## src/rtl/spi_master_bram_client.sv

```systemverilog
// SPI Mode 0 master that builds 0xDC-headed read/write frames for the SPI-to-BRAM
// slave port and returns the 0xBC-headed read reply on a response port.
module spi_master_bram_client #(
   parameter int DATA_WIDTH = 8,
   parameter int ADDR_WIDTH = 13,
   parameter int CLK_DIV    = 8,
   parameter int CS_GAP     = 16,
   parameter int TURNAROUND = 16
) (
   input  logic                  sys_clk_in,
   input  logic                  sys_rst_in,
   input  logic                  cmd_valid_in,
   output logic                  cmd_ready_out,
   input  logic                  cmd_write_in,
   input  logic [ADDR_WIDTH-1:0] cmd_addr_in,
   input  logic [DATA_WIDTH-1:0] cmd_wdata_in,
   output logic                  rsp_valid_out,
   output logic [DATA_WIDTH-1:0] rsp_rdata_out,
   output logic                  rsp_err_out,
   output logic                  busy_out,
   output logic                  sclk_out,
   output logic                  mosi_out,
   output logic                  cs_out,
   input  logic                  miso_in
);
   localparam logic [7:0] HDR_CMD = 8'hDC;
   localparam logic [7:0] OP_WR   = 8'hAB;
   localparam logic [7:0] OP_RD   = 8'hCB;
   localparam logic [7:0] HDR_RSP = 8'hBC;

   localparam int TX_W    = 16 + ADDR_WIDTH + DATA_WIDTH;
   localparam int BIT_W   = $clog2(TX_W + 1);
   localparam int CNT_MAX = (CLK_DIV > CS_GAP)
                            ? ((CLK_DIV > TURNAROUND) ? CLK_DIV : TURNAROUND)
                            : ((CS_GAP > TURNAROUND) ? CS_GAP : TURNAROUND);
   localparam int CNT_W   = $clog2(CNT_MAX + 1);

   localparam logic [CNT_W-1:0] DIV_TC  = CNT_W'(CLK_DIV - 1);
   localparam logic [CNT_W-1:0] TA_TC   = CNT_W'(TURNAROUND - 1);
   localparam logic [CNT_W-1:0] GAP_TC  = CNT_W'(CS_GAP - 1);
   localparam logic [BIT_W-1:0] LAST_WR = BIT_W'(TX_W - 1);
   localparam logic [BIT_W-1:0] LAST_RD = BIT_W'(TX_W - DATA_WIDTH - 1);
   localparam logic [BIT_W-1:0] LAST_RX = BIT_W'(16);

   typedef enum logic [2:0] {
      S_IDLE, S_CS_SETUP, S_SHIFT_TX, S_COMMIT,
      S_TURNAROUND, S_SHIFT_RX, S_CS_HOLD, S_CS_GAP
   } state_e;

   state_e                state_q, state_d;
   logic [CNT_W-1:0]      cnt_q, cnt_d;
   logic [BIT_W-1:0]      bit_q, bit_d;
   logic [TX_W-1:0]       sr_q, sr_d;
   logic [15:0]           rx_q, rx_d;
   logic                  wr_q, wr_d;
   logic                  sclk_q, sclk_d;
   logic                  cs_q, cs_d;
   logic                  mosi_q, mosi_d;
   logic                  rsp_valid_q, rsp_valid_d;
   logic [DATA_WIDTH-1:0] rsp_rdata_q, rsp_rdata_d;
   logic                  rsp_err_q, rsp_err_d;
   logic                  busy_q, busy_d;
   logic                  miso_meta_q, miso_sync_q;
   logic                  div_tc;

   assign div_tc = (cnt_q == DIV_TC);

   always_ff @(posedge sys_clk_in or posedge sys_rst_in) begin
      if (sys_rst_in) begin
         miso_meta_q <= 1'b0;
         miso_sync_q <= 1'b0;
      end else begin
         miso_meta_q <= miso_in;
         miso_sync_q <= miso_meta_q;
      end
   end

   // NOTE: every variable gets a default before the case so no latch is inferred.
   always_comb begin
      state_d     = state_q;
      cnt_d       = cnt_q + 1'b1;
      bit_d       = bit_q;
      sr_d        = sr_q;
      rx_d        = rx_q;
      wr_d        = wr_q;
      sclk_d      = sclk_q;
      cs_d        = cs_q;
      mosi_d      = mosi_q;
      rsp_valid_d = 1'b0;
      rsp_rdata_d = rsp_rdata_q;
      rsp_err_d   = rsp_err_q;

      case (state_q)
         S_IDLE: begin
            cnt_d = '0;
            if (cmd_valid_in) begin
               // Reads zero the data field so MOSI falls to 0 once the frame is out.
               state_d = S_CS_SETUP;
               bit_d   = '0;
               wr_d    = cmd_write_in;
               sr_d    = {HDR_CMD, cmd_write_in ? OP_WR : OP_RD, cmd_addr_in,
                          cmd_write_in ? cmd_wdata_in : {DATA_WIDTH{1'b0}}};
               cs_d    = 1'b0;
               mosi_d  = sr_d[TX_W-1];
            end
         end
         S_CS_SETUP: begin
            if (div_tc) begin
               cnt_d   = '0;
               sclk_d  = 1'b1;
               state_d = S_SHIFT_TX;
            end
         end
         S_SHIFT_TX: begin
            if (div_tc) begin
               cnt_d = '0;
               if (sclk_q) begin
                  sclk_d = 1'b0;
                  sr_d   = sr_q << 1;
                  mosi_d = sr_q[TX_W-2];
               end else if (bit_q == (wr_q ? LAST_WR : LAST_RD)) begin
                  bit_d = '0;
                  if (wr_q) begin
                     state_d = S_COMMIT;
                     sclk_d  = 1'b1;
                  end else begin
                     state_d = S_TURNAROUND;
                  end
               end else begin
                  bit_d  = bit_q + 1'b1;
                  sclk_d = 1'b1;
               end
            end
         end
         S_COMMIT: begin
            if (div_tc) begin
               cnt_d = '0;
               if (sclk_q) sclk_d = 1'b0;
               else        state_d = S_CS_HOLD;
            end
         end
         S_TURNAROUND: begin
            // This rising edge is the dummy pulse; nothing is sampled on it.
            if (cnt_q == TA_TC) begin
               cnt_d   = '0;
               sclk_d  = 1'b1;
               state_d = S_SHIFT_RX;
            end
         end
         S_SHIFT_RX: begin
            if (div_tc) begin
               cnt_d = '0;
               if (sclk_q) begin
                  sclk_d = 1'b0;
               end else if (bit_q == LAST_RX) begin
                  state_d = S_CS_HOLD;
               end else begin
                  bit_d  = bit_q + 1'b1;
                  sclk_d = 1'b1;
                  rx_d   = {rx_q[14:0], miso_sync_q};
               end
            end
         end
         S_CS_HOLD: begin
            if (div_tc) begin
               cnt_d   = '0;
               cs_d    = 1'b1;
               state_d = S_CS_GAP;
               if (!wr_q) begin
                  rsp_valid_d = 1'b1;
                  rsp_rdata_d = rx_q[DATA_WIDTH-1:0];
                  rsp_err_d   = (rx_q[15:8] != HDR_RSP);
               end
            end
         end
         S_CS_GAP: begin
            if (cnt_q == GAP_TC) begin
               cnt_d   = '0;
               state_d = S_IDLE;
            end
         end
         default: state_d = S_IDLE;
      endcase

      busy_d = (state_d != S_IDLE);
   end

   // NOTE: sequential state uses non-blocking assignments so all flops update together.
   always_ff @(posedge sys_clk_in or posedge sys_rst_in) begin
      if (sys_rst_in) begin
         state_q     <= S_IDLE;
         cnt_q       <= '0;
         bit_q       <= '0;
         sr_q        <= '0;
         rx_q        <= '0;
         wr_q        <= 1'b0;
         sclk_q      <= 1'b0;
         cs_q        <= 1'b1;
         mosi_q      <= 1'b0;
         rsp_valid_q <= 1'b0;
         rsp_rdata_q <= '0;
         rsp_err_q   <= 1'b0;
         busy_q      <= 1'b0;
      end else begin
         state_q     <= state_d;
         cnt_q       <= cnt_d;
         bit_q       <= bit_d;
         sr_q        <= sr_d;
         rx_q        <= rx_d;
         wr_q        <= wr_d;
         sclk_q      <= sclk_d;
         cs_q        <= cs_d;
         mosi_q      <= mosi_d;
         rsp_valid_q <= rsp_valid_d;
         rsp_rdata_q <= rsp_rdata_d;
         rsp_err_q   <= rsp_err_d;
         busy_q      <= busy_d;
      end
   end

   assign cmd_ready_out = (state_q == S_IDLE) & ~sys_rst_in;
   assign rsp_valid_out = rsp_valid_q;
   assign rsp_rdata_out = rsp_rdata_q;
   assign rsp_err_out   = rsp_err_q;
   assign busy_out      = busy_q;
   assign sclk_out      = sclk_q;
   assign mosi_out      = mosi_q;
   assign cs_out        = cs_q;

endmodule

```

## config.mk

```make
export PLATFORM = asap7
export DESIGN_NAME = spi_master_bram_client
export DESIGN_NICKNAME = d
export VERILOG_FILES = /design/src/rtl/spi_master_bram_client.sv
export SDC_FILE = /design/constraint.sdc
export NUM_CORES = 1
export LEC_CHECK = 0
export ABC_AREA = 1
export BUFFER_PORTS_ARGS = -buffer_cell BUFx2_ASAP7_75t_R
export CORE_MARGIN = 1
export CORE_UTILIZATION = 50
export CORNER = WC
export DETAILED_ROUTE_END_ITERATION = 8
export PLACE_DENSITY = 0.77
export SLEW_MARGIN = 20
export SYNTH_ARGS = -nofsm -noshare
export SYNTH_HDL_FRONTEND = slang
export SYNTH_SLANG_ARGS = --single-unit
```

## constraint.sdc

```tcl
# times in ps, capacitances in fF
create_clock -name sys_clk_in -period 950 [get_ports sys_clk_in]
set_input_delay 142.5 -clock sys_clk_in [delete_from_list [all_inputs] [get_ports sys_clk_in]]
set_output_delay 142.5 -clock sys_clk_in [all_outputs]
set_load 0.5 [all_outputs]
```

==> impl_metrics.ini, run 1 <==
[clock_network]
htreeDepth = 3
numCtsBuffers = 9
cts.root.buffer_cell = BUFx4
cts_resized = 0
postCtsSetupBuffers = 0
clk_latency_ps = 94
ctsHoldBuffers = 0
cts_sinks = 83
clk_pin_slew_ps = 36
clk_path_buf_depth = 2
cts_tree = built

[synth]
syn-instance-count = 460
synth_area_leaders = DFFASRHQNx1 48%, NOR2x1 13%, AO21x1 10%, INVx1 4.2%, AOI21x1 3.6%
netlist-cell-type-count = 34
yosysTopAreaCell = DFFASRHQNx1
postSynthAreaPerCell_um2 = 0.142
syn_area_um2 = 65.2
ys_seq_area_share_pct = 48.3
synth_top_area_share_pct = 48.3
yosysWarnings = 1
synth_seq_cells = 83

[finish]
final_nets = 600
drive_above_1_share_pct = 15.9
final_cells = 661
area_growth_pct = 13.0
fillCellCount = 661
final_common_cell = NOR2x1
final_cell_mix = 94 x NOR2x1, 83 x DFFASRHQNx1, 83 x TIEHIx1
diodes = 0

[worst_setup_path]
startpoint = state_q[1]$_DFF_PP0_
rr_startpoint = state_q[1]$_DFF_PP0_
path_class = flop to flop
cp.arrival_ps = 780
cp-start-kind = flop
r2r_cells = 8
crit_slowest_cell = DFFASRHQNx1
path_max_fanout = 36
crit_chain = INVx3 -> AND3x4 -> INVx4 -> OA21x2 -> NOR2x2 -> BUFx3 -> AND3x1 -> AOI21x1
crit_path_max_incr_delay_ps = 145
critPathRequiredTime_ps = 1038
setup.worst_path.end_class = flop
r2r-end = sr_q[28]$_DFFE_PP0P_
r2r_slack_ps = 258

[routing]
via_per_inst = 6.20
vias = 4100
dr.first_iter.drc_count = 125
m4WireLength_um = 90
remaining_drc_errors = 0
routed_wl_mm = 1.04
wl_m3_um = 505
wl_m2_um = 412
postRouteAntennaNets = 0
dr.pass1.iters = 4
wl_per_cell_um = 1.58

[hold_path]
hold_end = miso_meta_q$_DFF_PP0_
hp-class = primary input to flop
worstHoldPathCells = 1
hp-start = miso_in

[global_route]
overflow = 0
grt_max_degree = 79
grt_pass1_vias = 3959
grt_use_total_pct = 7.69
grt_pass1_wl_mm = 1.79

[place]
place_inst = 645
hpwlAfterDp_um = 755
port_buffers = 40
post-place-ws_ps = 268
place_congestion = 0.547

[sta]
finalCriticalPeriod_ps = 692
fmax_mhz = 1440
relSlewSlack_pct = 26.9
fin_ws_ps = 258
finClkSkew_ps = 7.41
rsz0062_at_grt = no
slew_violations = 0
setup_viol = 0
hold_viol_final = 0
post-route-period-util_pct = 72.8
fin_setup_tns_ps = 0
tightest_slew_ps = 234

[floorplanning]
die_x_um = 13.4
fp.coreArea_um2 = 126
start_util_pct = 51.9
die_h_um = 13.4
row_count = 41
ios = 41
dieArea_um2 = 180

[pwr]
max-vdd-ir-drop_mv = 1.33
p_leak_nw = 690
p_total_w = 0.000272
p_per_area_nw_per_um2 = 3700

[run]
maxCapViolCount = 0

[run_status]
status = complete, no violations
[where the power goes]
part	switching, W	internal (W)	total (W)
combinational	0.0000662	0.0000443	0.000111
clock	0.0000267	0.0000217	0.0000485
sequential	0.0000218	0.0000908	0.000113
[registers in the layout (all words and copies together), names as in the netlist]
register and flops:
bit_q 6, busy_out 1, cnt_q 5, cs_out 1, miso_meta_q 1, miso_sync_q 1, mosi_out 1, rsp_err_out 1
rsp_rdata_out 8, rsp_valid_out 1, rx_q 16, sclk_out 1, sr_q 36, state_q 3, wr_q 1
[through the flow]
| step | instance area [um^2] | hold slack [ps] | utilization, % |
|---|---|---|---|
| 6_report | 73.6 | 44.9 | 58.7 |
| 5_1_grt | 73.6 | 35.3 | 58.7 |
| 4_1_cts | 73.6 | 41.1 | 58.7 |
| 3_5_place_dp | 72.0 | 68.9 | 57.3 |
| 3_3_place_gp | 72.0 | 68.5 | 57.3 |
| 2_1_floorplan | 68.8 | 67.2 | - |
[layer usage]
layer  part of all wire (%)  GRT usage (%)
M2                       39           18.0
M3                       48           14.9
M4                      8.6           1.95
M5                      3.4           3.17
M6                        0              0
M7                        0              0
[cells in the mapped netlist]
cell and n:
AND3x1 12, BUFx12f 3, INVx1 62, AND2x2 11
NAND2x2 2, XNOR2x2 1, NOR3x2 1, NAND2x1 25
AO32x1 7, DFFASRHQNx1 83, INVx4 2, AND4x1 1
AOI21x1 20, BUFx6f 1, NAND3x1 5, BUFx3 5
OR3x1 1, AND3x4 2, OAI21x1 12, INVx2 2
AND5x1 1, INVx3 2, BUFx2 9, NOR2x1 94
TIEHIx1 1, AOI22x1 1, OR2x2 1, NOR2x2 3
OA21x2 3, NOR3x1 5, OR4x1 1, AO21x1 75
BUFx4f 3, XOR2x2 3
[area by class of cell]
class	count	area, um^2	share of cell area [%]
Clock buffer	13	1.41	1.92
Clock inverter	3	0.262	0.356
Inverter	68	3.18	4.32
Multi-Input combinational cell	287	28.2	38.2
Sequential cell	83	31.5	42.7
Tap cell	82	2.39	3.25
Tie cell	83	3.63	4.93
Timing Repair Buffer	42	3.15	4.28
[worst max-delay path, delay by kind of cell (launching register included)]
kind | cells | cell delay [ps]
and+or+nand+nor | 3 | 236
DFF | 1 | 145
AOI/OAI and AO/OA | 2 | 78
buffers and inverters | 3 | 209
[kinds of logic after synthesis]
family                 after synthesis  share of synthesized area [%]
AND/OR/NAND/NOR                    165                           24.5
AO/OA/AOI/OAI                      118                           17.7
buffers and inverters               89                           8.48
flip-flops                          83                           48.3
XOR/XNOR                             4                          0.984
other                                1                         0.0671
[worst max-delay path by stage]
stage	endpoint	slack [ps]	cells past startpoint
final	sr_q[28]$_DFFE_PP0P_	258	8
after global placement	sr_q[22]$_DFFE_PP0P_	287	8
after CTS	sr_q[24]$_DFFE_PP0P_	263	8
after global routing	sr_q[28]$_DFFE_PP0P_	237	8
after floorplan	cmd_ready_out	173	2
after detailed placement	sr_q[24]$_DFFE_PP0P_	268	8
No activity file was read; power rests on OpenSTA's default activity.
==> inputs of run 2 (changes only) <==
--- a/config.mk
+++ b/config.mk
@@ -11,7 +11,7 @@
 export CORE_UTILIZATION = 50
 export CORNER = WC
 export DETAILED_ROUTE_END_ITERATION = 8
-export PLACE_DENSITY = 0.77
+export PLACE_DENSITY = 0.8
 export SLEW_MARGIN = 20
 export SYNTH_ARGS = -nofsm -noshare
 export SYNTH_HDL_FRONTEND = slang
==> constraint.sdc (replaced) <==
# times in ps, capacitances in fF
create_clock -name sys_clk_in -period 590 [get_ports sys_clk_in]
set_input_delay 88.5 -clock sys_clk_in [delete_from_list [all_inputs] [get_ports sys_clk_in]]
set_output_delay 88.5 -clock sys_clk_in [all_outputs]
set_load 0.5 [all_outputs]
==> run 2 against run 1 <==
  * Worst setup slack worse by 190 ps
  * Cell area is 1.2% higher
  * Utilization is 0.71 points higher
  * Global-route usage is 0.19 points lower
  * Combinational power is 67% higher
  * Via count is 2.3% higher
  * Power is 63% higher
  * Wire length stayed put
  * Sequential power is 58% higher
  * Clock power is 62% higher
  * Critical path type unchanged
==> impl_metrics.ini, run 2 (synthesis gave the netlist of run 1 again) <==
[finish]
top_register = sr_q
final_cell_mix = 94 x NOR2x1, 83 x DFFASRHQNx1, 83 x TIEHIx1
final_cells = 669
diodes = 0
largest_register_ffs = 36
final_nets = 609
drive_above_1_share_pct = 17.0
area_growth_pct = 14.3
fillCellCount = 650
final_common_cell = NOR2x1

[global_route]
top_usage_layer = M2
grt_pass1_vias = 3945
m2_usage_pct = 17.5
grt.m4_usage_pct = 1.89
overflow = 0
grt_pass1_wl_mm = 1.76
grt_max_degree = 44
grt_use_total_pct = 7.50
grt_use_m3_pct = 14.9

[floorplanning]
dieArea_um2 = 180
die_x_um = 13.4
start_util_pct = 51.9
row_count = 41
die_h_um = 13.4
fp.coreArea_um2 = 126
ios = 41

[sta]
post-route-period-util_pct = 88.7
relSlewSlack_pct = 30.7
slew_violations = 0
rsz0062_at_grt = no
fin_setup_tns_ps = 0
fin_ws_ps = 66.8
tightest_slew_ps = 222
fmax_mhz = 1910
finalCriticalPeriod_ps = 523
whs_ps = 17.7
hold_viol_final = 0
setup_viol = 0
finClkSkew_ps = 6.21

[worst_setup_path]
cp.arrival_ps = 587
path_class = flop to flop
critPathRequiredTime_ps = 654
r2r_slack_ps = 67
r2r-end = rx_q[14]$_DFFE_PP0P_
cp-start-kind = flop
r2r_cells = 7
setup.worst_path.end_class = flop
path_max_fanout = 31
rr_startpoint = state_q[0]$_DFF_PP0_

[run]
maxCapViolCount = 0

[clock_network]
numCtsBuffers = 9
htreeDepth = 3
clk_path_buf_depth = 2
cts_tree = built
clk_pin_slew_ps = 36
cts.root.buffer_cell = BUFx4
clk_latency_ps = 93
cts_sinks = 83

[place]
port_buffers = 40
post-place-ws_ps = 77.0
place_congestion = 0.546
hpwlAfterDp_um = 758
place_inst = 651

[routing]
remaining_drc_errors = 0
routed_wl_mm = 1.04
dr.first_iter.drc_count = 111
dr.pass1.iters = 3
wl_per_cell_um = 1.56
vias = 4193
via_per_inst = 6.27
postRouteAntennaNets = 0

[pwr]
max-vdd-ir-drop_mv = 2.13
p_per_area_nw_per_um2 = 5940
switching_share_pct = 41.8
p_switching_w = 0.000185
p_seq_share_pct = 40.4
power_frac_comb_pct = 41.8
clockPowerShare_pct = 17.8
intPower_w = 0.000257
p_leak_nw = 708

[hold_path]
worstHoldPathCells = 2
hp-class = primary input to flop
hp-start = miso_in
hold_end = miso_meta_q$_DFF_PP0_

[run_status]
status = complete, no violations
-- run 2: cell types whose count changed in the layout (fill, tap and decap cells not counted), sizes merged --
cell	previous run	this run
BUF	55	63
-- run 2: worst max path at each step --
stage	from	to	slack, ps	depth (start not counted)
3_5_place_dp	state_q[0]$_DFF_PP0_	rx_q[14]$_DFFE_PP0P_	77	7
2_1_floorplan	sys_rst_in	cmd_ready_out	147	2
5_1_grt	state_q[0]$_DFF_PP0_	bit_q[4]$_DFFE_PP0P_	50	10
4_1_cts	state_q[0]$_DFF_PP0_	rx_q[14]$_DFFE_PP0P_	72	7
3_3_place_gp	state_q[2]$_DFF_PP0_	sr_q[18]$_DFFE_PP0P_	83	6
6_report	state_q[0]$_DFF_PP0_	rx_q[14]$_DFFE_PP0P_	67	7
-- run 2: through the flow --
stage          util (%)  instance area [um^2]  power (W)
6_report           59.4                  74.5   0.000443
5_1_grt            59.4                  74.5   0.000461
4_1_cts            59.0                  74.1   0.000443
3_5_place_dp       57.7                  72.4   0.000365
3_3_place_gp       57.7                  72.4   0.000361
2_1_floorplan         -                  68.8   0.000356
-- run 2: worst max-delay path, stage by stage, from the launching register on --
cell and delay (ps):
DFFASRHQNx1 141, INVx4 43, NAND2x2 41, NOR3x1 43
INVx2 27, NOR2x2 29, NAND2x2 101, OA21x2 66
-- run 2: what timing repair did --
| action | in CTS | in global routing |
|---|---|---|
| hold buffers | 1 | 0 |
| setup buffers | 0 | 0 |
| resized for setup | 0 | 0 |
| endpoints found under the hold margin | 1 | 0 |
-- run 2: power by group through the flow --
stage / registers, W / clock network [W] / logic, W
final: 0.000179 / 0.0000788 / 0.000185
after global routing: 0.000181 / 0.0000844 / 0.000196
after global placement: 0.000181 / 0 / 0.000180
after detailed placement: 0.000182 / 0 / 0.000183
after CTS: 0.000179 / 0.0000800 / 0.000184
after floorplan: 0.000175 / 0 / 0.000181
-- run 2: layout make-up --
cell class	count	area (um^2)	area share, %
clock inverter	3	0.248	0.333
inverter	68	3.18	4.26
tie	83	3.63	4.87
multi-input combinational	287	28.2	37.8
sequential	83	31.5	42.2
clock buffer	12	1.40	1.88
tap	82	2.39	3.21
timing repair buffer	51	4.07	5.46
-- run 2: layer usage --
layer  vias up  wire length, um
M1        1620                -
M4          40               87
M6           0                0
M2        2319              390
M7           -                0
M3         214              530
M5           0               35
==> inputs of run 3 (changes only) <==
--- a/config.mk
+++ b/config.mk
@@ -11,7 +11,7 @@
 export CORE_UTILIZATION = 50
 export CORNER = WC
 export DETAILED_ROUTE_END_ITERATION = 8
-export PLACE_DENSITY = 0.8
+export PLACE_DENSITY = 0.83
 export SLEW_MARGIN = 20
 export SYNTH_ARGS = -nofsm -noshare
 export SYNTH_HDL_FRONTEND = slang
==> run 3 against run 2 <==
  * Sequential share of layout area rose by 0.15 points
  * Wire length fell by 1.4%
  * Critical path type unchanged
  * Via count fell by 1.6%
==> impl_metrics.ini, run 3 (synthesis gave the netlist of run 1 again) <==
[run_status]
status = complete, no violations

[global_route]
grt_pass1_wl_mm = 1.76
grt_use_total_pct = 7.45
grt_pass1_vias = 3886
grt_max_degree = 61
overflow = 0

[routing]
routed_wl_mm = 1.03
via_per_inst = 6.20
remaining_drc_errors = 0
vias = 4127
dr.pass1.iters = 3
postRouteAntennaNets = 0
dr.first_iter.drc_count = 139
wl_per_cell_um = 1.55

[worst_setup_path]
path_class = flop to flop
r2r_cells = 8
cp-start-kind = flop
critPathRequiredTime_ps = 652
r2r-end = sr_q[28]$_DFFE_PP0P_
r2r_slack_ps = 62
cp.arrival_ps = 590
path_max_fanout = 40
rr_startpoint = state_q[1]$_DFF_PP0_
setup.worst_path.end_class = flop

[hold_path]
hold_end = miso_meta_q$_DFF_PP0_
hp-class = primary input to flop
worstHoldPathCells = 2
hp-start = miso_in

[finish]
fillCellCount = 625
drive_above_1_share_pct = 16.6
final_common_cell = NOR2x1
diodes = 0
area_growth_pct = 13.9
top_register = sr_q
final_nets = 605
largest_register_ffs = 36
final_cell_mix = 94 x NOR2x1, 83 x DFFASRHQNx1, 83 x TIEHIx1

[clock_network]
clk_latency_ps = 93
clk_pin_slew_ps = 37
clk_path_buf_depth = 2
cts.root.buffer_cell = BUFx4
cts_resized = 0
ctsHoldBuffers = 1
numCtsBuffers = 9
cts_sinks = 83
htreeDepth = 3
cts_tree = built
postCtsSetupBuffers = 0

[place]
port_buffers = 40
hpwlAfterDp_um = 750
place_congestion = 0.560

[sta]
finalCriticalPeriod_ps = 528
fin_setup_tns_ps = 0
rsz0062_at_grt = no
fmax_mhz = 1890
finClkSkew_ps = 6.38
setup_viol = 0
post-route-period-util_pct = 89.5
hold_viol_final = 0
tightest_slew_ps = 222
slew_violations = 0
relSlewSlack_pct = 30.6

[pwr]
p_per_area_nw_per_um2 = 6040
p_total_w = 0.000449
max-vdd-ir-drop_mv = 1.92
p_leak_nw = 704

[floorplanning]
die_x_um = 13.4
fp.coreArea_um2 = 126
dieArea_um2 = 180
row_count = 41
die_h_um = 13.4
ios = 41
start_util_pct = 51.9

[run]
maxCapViolCount = 0
-- run 3: power by group --
part | internal (W) | switching (W) | leakage, nW
Sequential | 0.000146 | 0.0000326 | 177
Combinational | 0.0000738 | 0.000109 | 493
Clock | 0.0000440 | 0.0000429 | 33.7
-- run 3: through the flow --
stage | hold WS (ps) | setup slack (ps) | utilization (%) | instance area [um^2] | std cells
4_1_cts | 13.4 | 73.8 | 59.2 | 74.3 | 666
3_5_place_dp | 68.6 | 76.3 | 57.6 | 72.3 | 649
5_1_grt | 6.94 | 51.2 | 59.2 | 74.3 | 666
6_report | 16.7 | 61.7 | 59.2 | 74.3 | 666
2_1_floorplan | 67.2 | 147 | - | 68.8 | 542
3_3_place_gp | 67.8 | 88.5 | 57.6 | 72.3 | 649
-- run 3: how the worst max path moves through the flow --
stage	from	to	slack [ps]	cells past startpoint
after floorplan	sys_rst_in	cmd_ready_out	147	2
after global placement	state_q[1]$_DFF_PP0_	sr_q[21]$_DFFE_PP0P_	89	8
after detailed placement	state_q[1]$_DFF_PP0_	sr_q[31]$_DFFE_PP0P_	76	8
after CTS	state_q[1]$_DFF_PP0_	sr_q[28]$_DFFE_PP0P_	74	8
after global routing	state_q[1]$_DFF_PP0_	sr_q[35]$_DFFE_PP0P_	51	8
final	state_q[1]$_DFF_PP0_	sr_q[28]$_DFFE_PP0P_	62	8
-- run 3: worst max-delay path, stage by stage, from the launching register on --
cell         delay, ps
DFFASRHQNx1        145
INVx3               35
AND3x4              65
INVx4               23
OA21x2              44
NOR2x2              22
BUFx5               73
INVx3               51
AOI21x1             25
-- run 3: layout make-up --
type	instances	area [um^2]	share of cell area, %
clock buffer	14	1.75	2.36
sequential	83	31.5	42.4
tie	83	3.63	4.89
multi-input combinational	287	28.2	37.9
tap	82	2.39	3.22
inverter	68	3.18	4.28
clock inverter	2	0.175	0.236
timing repair buffer	47	3.53	4.75
-- run 3: per-layer routing --
layer	wire, um	GRT usage (%)	share of wire, %	vias to the layer above
M1	-	-	-	1613
M2	408	18.1	40	2274
M3	497	13.9	48	207
M4	87	1.84	8.5	33
M5	36	3.10	3.5	0
M6	0	0	0	0
M7	0	0	0	-
